==> src/rtl/alu_result_writer_pkg.sv <==
// Shared definitions for the ALU result writer: default data width,
// lane geometry of a result group and the serializer state encoding.
package alu_result_writer_pkg;

  // Default width of one accumulated result / RAM word
  localparam int DATA_W_DEF = 18;

  // A group carries one result per MAC lane (MU1..MU4)
  localparam int LANES     = 4;
  localparam int LANE_W    = 2;
  localparam int LANE_LAST = LANES - 1;

  // RAM address layout, LSB first: lane (LANE_W bits), group, bank (1 bit)
  localparam int ADDR_LANE_LSB = 0;
  localparam int ADDR_GRP_LSB  = ADDR_LANE_LSB + LANE_W;

  // Serializer states
  typedef enum logic [1:0] {
    ST_IDLE  = 2'd0,
    ST_WRITE = 2'd1,
    ST_DONE  = 2'd2
  } state_e;

endpackage

==> src/rtl/alu_result_fifo.sv <==
// Two-entry group buffer. Each entry holds one full result group plus its
// end-of-frame flag. A push is accepted when an entry is free or the head
// is being popped in the same cycle, so back-to-back groups never collide
// with the serializer freeing a slot.
module alu_result_fifo #(
  parameter int W = 73
) (
  input  logic         clk_i,
  input  logic         rst_ni,
  input  logic         push_i,
  input  logic [W-1:0] data_i,
  input  logic         pop_i,
  output logic [W-1:0] data_o,
  output logic         full_o,
  output logic         empty_o,
  output logic [1:0]   count_o
);

  logic [W-1:0] mem_q [2];
  logic         wr_ptr_q;
  logic         rd_ptr_q;
  logic [1:0]   count_q;
  logic         do_push;
  logic         do_pop;

  assign full_o  = (count_q == 2'd2);
  assign empty_o = (count_q == 2'd0);
  assign count_o = count_q;
  assign data_o  = mem_q[rd_ptr_q];

  assign do_pop  = pop_i && !empty_o;
  assign do_push = push_i && (!full_o || do_pop);

  // Storage, pointers and occupancy count
  always_ff @(posedge clk_i or negedge rst_ni) begin
    if (!rst_ni) begin
      mem_q[0] <= '0;
      mem_q[1] <= '0;
      wr_ptr_q <= 1'b0;
      rd_ptr_q <= 1'b0;
      count_q  <= 2'd0;
    end else begin
      if (do_push) begin
        mem_q[wr_ptr_q] <= data_i;
        wr_ptr_q        <= ~wr_ptr_q;
      end
      if (do_pop) begin
        rd_ptr_q <= ~rd_ptr_q;
      end
      count_q <= count_q + {1'b0, do_push} - {1'b0, do_pop};
    end
  end

endmodule

==> src/rtl/alu_result_writer.sv <==
// Result-side companion of the 4-lane MAC ALU. Captures each result group
// one cycle after four_results_ready, buffers up to two groups and writes
// them one word per cycle into a dual-bank result RAM addressed as
// {bank, group, lane}. The last group of a frame produces a frame_done
// pulse and flips the bank.
// Optional feature: define RESULT_MAX_EN to track the largest word written
// in each frame (max_val/max_addr); otherwise both outputs are tied to 0.
module alu_result_writer
  import alu_result_writer_pkg::*;
#(
  parameter int DATA_W      = DATA_W_DEF,
  parameter int GROUPS_LOG2 = 2
) (
  input  logic                     clk,
  input  logic                     rst,
  input  logic [DATA_W-1:0]        MU1,
  input  logic [DATA_W-1:0]        MU2,
  input  logic [DATA_W-1:0]        MU3,
  input  logic [DATA_W-1:0]        MU4,
  input  logic                     four_results_ready,
  input  logic                     all_results_ready,
  output logic                     ram_en,
  output logic [GROUPS_LOG2+2:0]   ram_addr,
  output logic [DATA_W-1:0]        ram_wdata,
  output logic                     frame_done,
  output logic                     done_bank,
  output logic                     busy,
  output logic                     overflow,
  output logic [DATA_W-1:0]        max_val,
  output logic [GROUPS_LOG2+2:0]   max_addr
);

  localparam int ADDR_W  = GROUPS_LOG2 + 3;
  localparam int ENTRY_W = LANES * DATA_W + 1;

  // Capture stage
  logic pend_q;
  logic pend_last_q;

  // Group buffer
  logic [ENTRY_W-1:0] entry_in;
  logic [ENTRY_W-1:0] fifo_rdata;
  logic [ENTRY_W-1:0] head_data;
  logic               fifo_full;
  logic               fifo_empty;
  logic [1:0]         fifo_count;
  logic               pop;
  logic               push_acc;
  logic [1:0]         count_after;
  logic               head_last;
  logic [DATA_W-1:0]  head_word [LANES];

  // Serializer
  state_e                 state_q;
  logic [LANE_W-1:0]      lane_q;
  logic [GROUPS_LOG2-1:0] grp_q;
  logic                   bank_q;
  logic                   ram_en_q;
  logic [ADDR_W-1:0]      ram_addr_q;
  logic [DATA_W-1:0]      ram_wdata_q;
  logic                   frame_done_q;
  logic                   done_bank_q;
  logic                   busy_q;
  logic                   overflow_q;

  // Remember the ready pulse; lane results become final one cycle later
  always_ff @(posedge clk or negedge rst) begin
    if (!rst) begin
      pend_q      <= 1'b0;
      pend_last_q <= 1'b0;
    end else begin
      pend_q      <= four_results_ready;
      pend_last_q <= four_results_ready && all_results_ready;
    end
  end

  assign entry_in = {pend_last_q, MU4, MU3, MU2, MU1};

  // The head entry is freed while its last lane is being issued
  assign pop         = (state_q == ST_WRITE) && (lane_q == LANE_W'(LANE_LAST));
  assign push_acc    = pend_q && (!fifo_full || pop);
  assign count_after = fifo_count + {1'b0, push_acc} - {1'b0, pop};

  alu_result_fifo #(
    .W (ENTRY_W)
  ) u_fifo (
    .clk_i   (clk),
    .rst_ni  (rst),
    .push_i  (pend_q),
    .data_i  (entry_in),
    .pop_i   (pop),
    .data_o  (fifo_rdata),
    .full_o  (fifo_full),
    .empty_o (fifo_empty),
    .count_o (fifo_count)
  );

  // With an empty buffer the group being captured this cycle is issued
  // directly, which gives the two-cycle ready-to-first-write latency.
  assign head_data = fifo_empty ? entry_in : fifo_rdata;
  assign head_last = head_data[ENTRY_W-1];

  generate
    for (genvar gi = 0; gi < LANES; gi++) begin : g_lane
      assign head_word[gi] = head_data[gi*DATA_W +: DATA_W];
    end
  endgenerate

  // Sticky drop flag: capture into a full buffer that is not freeing a slot
  always_ff @(posedge clk or negedge rst) begin
    if (!rst) begin
      overflow_q <= 1'b0;
    end else if (pend_q && fifo_full && !pop) begin
      overflow_q <= 1'b1;
    end
  end

  // Serializer FSM with registered RAM port and status outputs
  always_ff @(posedge clk or negedge rst) begin
    if (!rst) begin
      state_q      <= ST_IDLE;
      lane_q       <= '0;
      grp_q        <= '0;
      bank_q       <= 1'b0;
      ram_en_q     <= 1'b0;
      ram_addr_q   <= '0;
      ram_wdata_q  <= '0;
      frame_done_q <= 1'b0;
      done_bank_q  <= 1'b0;
      busy_q       <= 1'b0;
    end else begin
      ram_en_q     <= 1'b0;
      frame_done_q <= 1'b0;
      case (state_q)
        ST_IDLE: begin
          if (!fifo_empty || pend_q) begin
            ram_en_q    <= 1'b1;
            ram_addr_q  <= {bank_q, grp_q, {LANE_W{1'b0}}};
            ram_wdata_q <= head_word[0];
            lane_q      <= LANE_W'(1);
            state_q     <= ST_WRITE;
            busy_q      <= 1'b1;
          end else begin
            busy_q <= 1'b0;
          end
        end
        ST_WRITE: begin
          ram_en_q    <= 1'b1;
          ram_addr_q  <= {bank_q, grp_q, lane_q};
          ram_wdata_q <= head_word[lane_q];
          busy_q      <= 1'b1;
          if (lane_q == LANE_W'(LANE_LAST)) begin
            lane_q <= '0;
            grp_q  <= grp_q + GROUPS_LOG2'(1);
            if (head_last) begin
              state_q <= ST_DONE;
            end else if (count_after != 2'd0) begin
              state_q <= ST_WRITE;
            end else begin
              state_q <= ST_IDLE;
            end
          end else begin
            lane_q <= lane_q + LANE_W'(1);
          end
        end
        ST_DONE: begin
          frame_done_q <= 1'b1;
          done_bank_q  <= bank_q;
          bank_q       <= ~bank_q;
          grp_q        <= '0;
          lane_q       <= '0;
          busy_q       <= (count_after != 2'd0);
          state_q      <= (count_after != 2'd0) ? ST_WRITE : ST_IDLE;
        end
        default: begin
          state_q <= ST_IDLE;
        end
      endcase
    end
  end

  assign ram_en     = ram_en_q;
  assign ram_addr   = ram_addr_q;
  assign ram_wdata  = ram_wdata_q;
  assign frame_done = frame_done_q;
  assign done_bank  = done_bank_q;
  assign busy       = busy_q;
  assign overflow   = overflow_q;

`ifdef RESULT_MAX_EN
  logic [DATA_W-1:0] max_val_q;
  logic [ADDR_W-1:0] max_addr_q;

  // Running max of the words written this frame; strict compare keeps the
  // first occurrence, and the pair is cleared once frame_done has been seen
  always_ff @(posedge clk or negedge rst) begin
    if (!rst) begin
      max_val_q  <= '0;
      max_addr_q <= '0;
    end else if (frame_done_q) begin
      max_val_q  <= '0;
      max_addr_q <= '0;
    end else if (ram_en_q && (ram_wdata_q > max_val_q)) begin
      max_val_q  <= ram_wdata_q;
      max_addr_q <= ram_addr_q;
    end
  end

  assign max_val  = max_val_q;
  assign max_addr = max_addr_q;
`else
  assign max_val  = '0;
  assign max_addr = '0;
`endif

endmodule

==> config.mk <==
export PLATFORM = asap7
export DESIGN_NAME = alu_result_writer
export DESIGN_NICKNAME = d
export VERILOG_FILES = /design/src/rtl/alu_result_writer_pkg.sv /design/src/rtl/alu_result_fifo.sv /design/src/rtl/alu_result_writer.sv
export SDC_FILE = /design/constraint.sdc
export NUM_CORES = 1
export LEC_CHECK = 0
export BUFFER_PORTS_ARGS = -buffer_cell BUFx4_ASAP7_75t_R
export CAP_MARGIN = 30
export CORE_MARGIN = 1
export CORE_UTILIZATION = 55
export CORNER = WC
export CTS_BUF_LIST = BUFx4_ASAP7_75t_R BUFx8_ASAP7_75t_R
export DETAILED_ROUTE_END_ITERATION = 8
export PLACE_DENSITY = 0.77
export SYNTH_ARGS = -nofsm -noshare
export SYNTH_HDL_FRONTEND = slang
export SYNTH_SLANG_ARGS = --single-unit
==> constraint.sdc <==
# times in ps, capacitances in fF
create_clock -name clk -period 810 [get_ports clk]
set_input_delay 40.5 -clock clk [delete_from_list [all_inputs] [get_ports clk]]
set_output_delay 40.5 -clock clk [all_outputs]
set_load 2 [all_outputs]
==> results.md <==
* Status: complete, no violations
* Slew Limit Fails at 0
* Hold_sp: all_results_ready
* Worst Hold Class: in2reg
* CP startpoint: lane_q[1]$_DFFE_PN0P_
* DP HPWL at 2140 um
* P_sw at 501 uW
* Worst-path fanout max at 94
* Number of global-route vias before repair at 10200
* Nets at 1494
* Register bit total from synthesis at 187
* Antenna Cells at 0
* Total CTS buffers at 17
* Worst slew margin at 12.3%
* Netlist Area Pre-Place at 148 um^2
* Fmax at 1770 MHz
* Die height at 18.4 um
* Number of port buffers at 103
* Placed instance count at 1367
* Final worst-path cycle share at 69.6%
* ANT nets after route at 0
* Count of final setup violators at 0
* Post-Syn Area per Cell at 0.144 um^2
* GRT Residual Overflow at 0
* Worst slew pin tran at 281 ps
* Root Driver: BUFx4
* Crit path setup slack, layout at 246 ps
* Sink Count at 187
* Design area at 180 um^2
* Avg Vias per Cell at 7.11
* Yosys cell types at 34
* Die X at 18.4 um
* TritonCTS clock tree: done
* Iter 0 DRT Violations at 375
* Final Instance Count excl. Fillers at 1551
* Ports at 127
* Largest area contributor in the synthesized netlist: DFFASRHQNx1
* Initial Util at 55.8%
* Setup WS pre-CTS at 270 ps
* Sequential-to-total area share from yosys stat at 48.0%
* Internal power at 784 uW
* Crit path launch type: flop
* Placement Cell Area at 162 um^2
* Die area at 338 um^2
* CTS Buffer Depth at 2
* Clk pwr share at 12.1%
* First-pass GRT wire length at 5340 um
* Setup Skew at 11.4 ps
* Comb pwr share at 53.4%
* Synth area leaders: DFFASRHQNx1 48%, AO21x1 13%, NOR2x1 8.6%
* DR pass1 iterations at 4
* CORE AREA at 265 um^2
* TNS Setup at 0 ps
* Crit Path Category: reg2reg
* Final hold vios at 0
* Power, Total at 1290 uW
* Post-route DRC at 0
* Arrival time of the worst setup path at 672 ps
* CP endpoint kind: flop
* Via count at 11000
* Std cell rows at 60
* Share of cells above drive strength 1 at 31.7%
* GRT Util Overall at 12.2%
* Reg power frac at 34.5%
* Largest net degree at the start of global routing at 97
* Clock latency on the worst-skew pair at 122 ps
* Worst-path clk slew at 36 ps
* Warnings from Yosys at 1
* # Max-Cap Violations at 0
* Syn-to-layout area delta at 21.5%
* Sw Share at 38.9%
* WP data required at 919 ps
* Leakage at 1.58 uW
* RSZ-0062 raised after global routing: false
* RD Place Congestion at 0.574
* Crit path time final at 564 ps
* Post-Syn Instances at 1024
* Share of the synthesized area in the top cell type at 48.0%
* Peak supply drop at 4260 uV
* WL final at 3440 um
* H-Tree Depth at 4
* R2r startpoint: lane_q[1]$_DFFE_PN0P_
* Wire length per cell at 2.22 um
* Power per Cell Area at 7160 mW/mm^2
cells in the final DEF (no fill, tap or decap), types with 2 or more instances in the layout:
master,Yosys,routed
XNOR2x2,4,4
BUFx6f,2,3
INVx5,0,2
OR3x1,9,9
BUFx5,1,2
TIEHIx1,1,187
CKINVDCx8,0,3
AND2x2,48,48
AO21x2,10,10
BUFx3,16,2
OA21x2,28,28
AND3x1,6,6
NAND2x1,117,117
AOI211x1,2,2
BUFx2,59,156
INVx6,1,5
INVx1,60,60
AO33x2,17,17
AO21x1,217,217
NOR2x1,145,145
CKINVDCx6p67,0,3
TIELOx1,1,23
AO22x1,19,19
BUFx8,0,18
INVx3,0,2
BUFx4,0,103
AO222x2,18,18
OA211x2,24,24
DFFASRHQNx1,187,187
per-stage QoR:
stage	utilization [%]	hold WS, ps
after floorplan	-	12.3
after CTS	67.8	5.76
final	67.8	7.34
after detailed placement	61.3	60.3
after global placement	61.3	60.0
after global routing	67.8	1.09
worst max-delay path: stages, from the launching register on:
cell and delay, ps:
DFFASRHQNx1 145, OR4x1 103, AOI211x1 49, BUFx6f 105
NOR2x1 52, AO21x1 42
layout make-up:
cell class | count | area [um^2]
timing repair buffer | 267 | 23.0
tie | 210 | 9.19
sequential | 187 | 70.9
clock inverter | 15 | 3.16
clock buffer | 17 | 2.90
multi-input combinational | 672 | 64.1
inverter | 63 | 2.87
fill | 1388 | 85.4
tap | 120 | 3.50
sequential cells by signal, indices dropped and copies added (netlist names):
register         count
bank_q               1
ram_addr             5
done_bank            1
grp_q                2
frame_done           1
busy                 1
u_fifo.mem_q       146
u_fifo.count_o       2
overflow             1
state_q              2
ram_en               1
lane_q               2
u_fifo.wr_ptr_q      1
pend_last_q          1
pend_q               1
ram_wdata           18
u_fifo.rd_ptr_q      1
what timing repair did:
action                    in CTS  in global routing
hold buffers                 152                  0
hold endpoints to repair     226                  0
setup buffers                  0                  0
cells by family (layout without fill, tap and decap cells):
| group | count (synthesis) | after routing | synth area share [%] |
|---|---|---|---|
| flip-flops | 187 | 187 | 48.0 |
| AO/OA/AOI/OAI | 338 | 338 | 23.3 |
| XOR/XNOR | 4 | 4 | 0.434 |
| buffers and inverters | 163 | 362 | 8.59 |
| AND/OR/NAND/NOR | 330 | 330 | 19.6 |
| other | 2 | 210 | 0.0592 |
cells in the mapped netlist:
master         n
OR2x2          1
OR2x6          1
INVx2          2
OR3x1          9
TIEHIx1        1
BUFx2         59
AND4x2         1
AO22x1        19
BUFx6f         2
BUFx4f        14
OR4x1          1
AOI211x1       2
INVx6          1
AO222x2       18
AO21x2        10
OA21x2        28
AND4x1         1
OA211x2       24
BUFx5          1
AO33x2        17
INVx1         60
XNOR2x2        4
BUFx3         16
OAI21x1        1
DFFASRHQNx1  187
TIELOx1        1
AND2x2        48
NAND2x1      117
AND3x1         6
BUFx12f        8
NOR2x1       145
AO21x1       217
AOI21x1        1
AO32x1         1
metal layers:
layer / wire [um] / vias to the layer above / track usage [%]
M5: 77 / 0 / 2.35
M1: - / 4007 / -
M6: 0 / 0 / 0
M7: 0 / - / 0
M4: 485 / 94 / 2.91
M3: 1720 / 890 / 25.1
M2: 1160 / 6032 / 29.7
final timing paths:
kind | cells past startpoint | end | slack (ps)
worst max-delay path | 5 | u_fifo.mem_q[61]$_DFFE_PN0P_ | 246
worst min-delay path | 4 | pend_last_q$_DFF_PN0_ | 7
worst max register to register | 5 | u_fifo.mem_q[61]$_DFFE_PN0P_ | 246
worst min register to register | 1 | ram_addr[0]$_DFFE_PN0P_ | 87
max in group asynchronous | 4 | u_fifo.mem_q[21]$_DFFE_PN0P_ | 693
min in group asynchronous | 4 | u_fifo.mem_q[71]$_DFFE_PN0P_ | 15
power by group through the flow:
stage,Combinational (uW),Sequential (uW),Clock (uW)
after global routing,714,449,162
after floorplan,604,434,0
after detailed placement,668,447,0
final,686,444,156
after global placement,663,446,0
after CTS,681,443,156
Note: power is estimated with default switching activity, not from simulation.
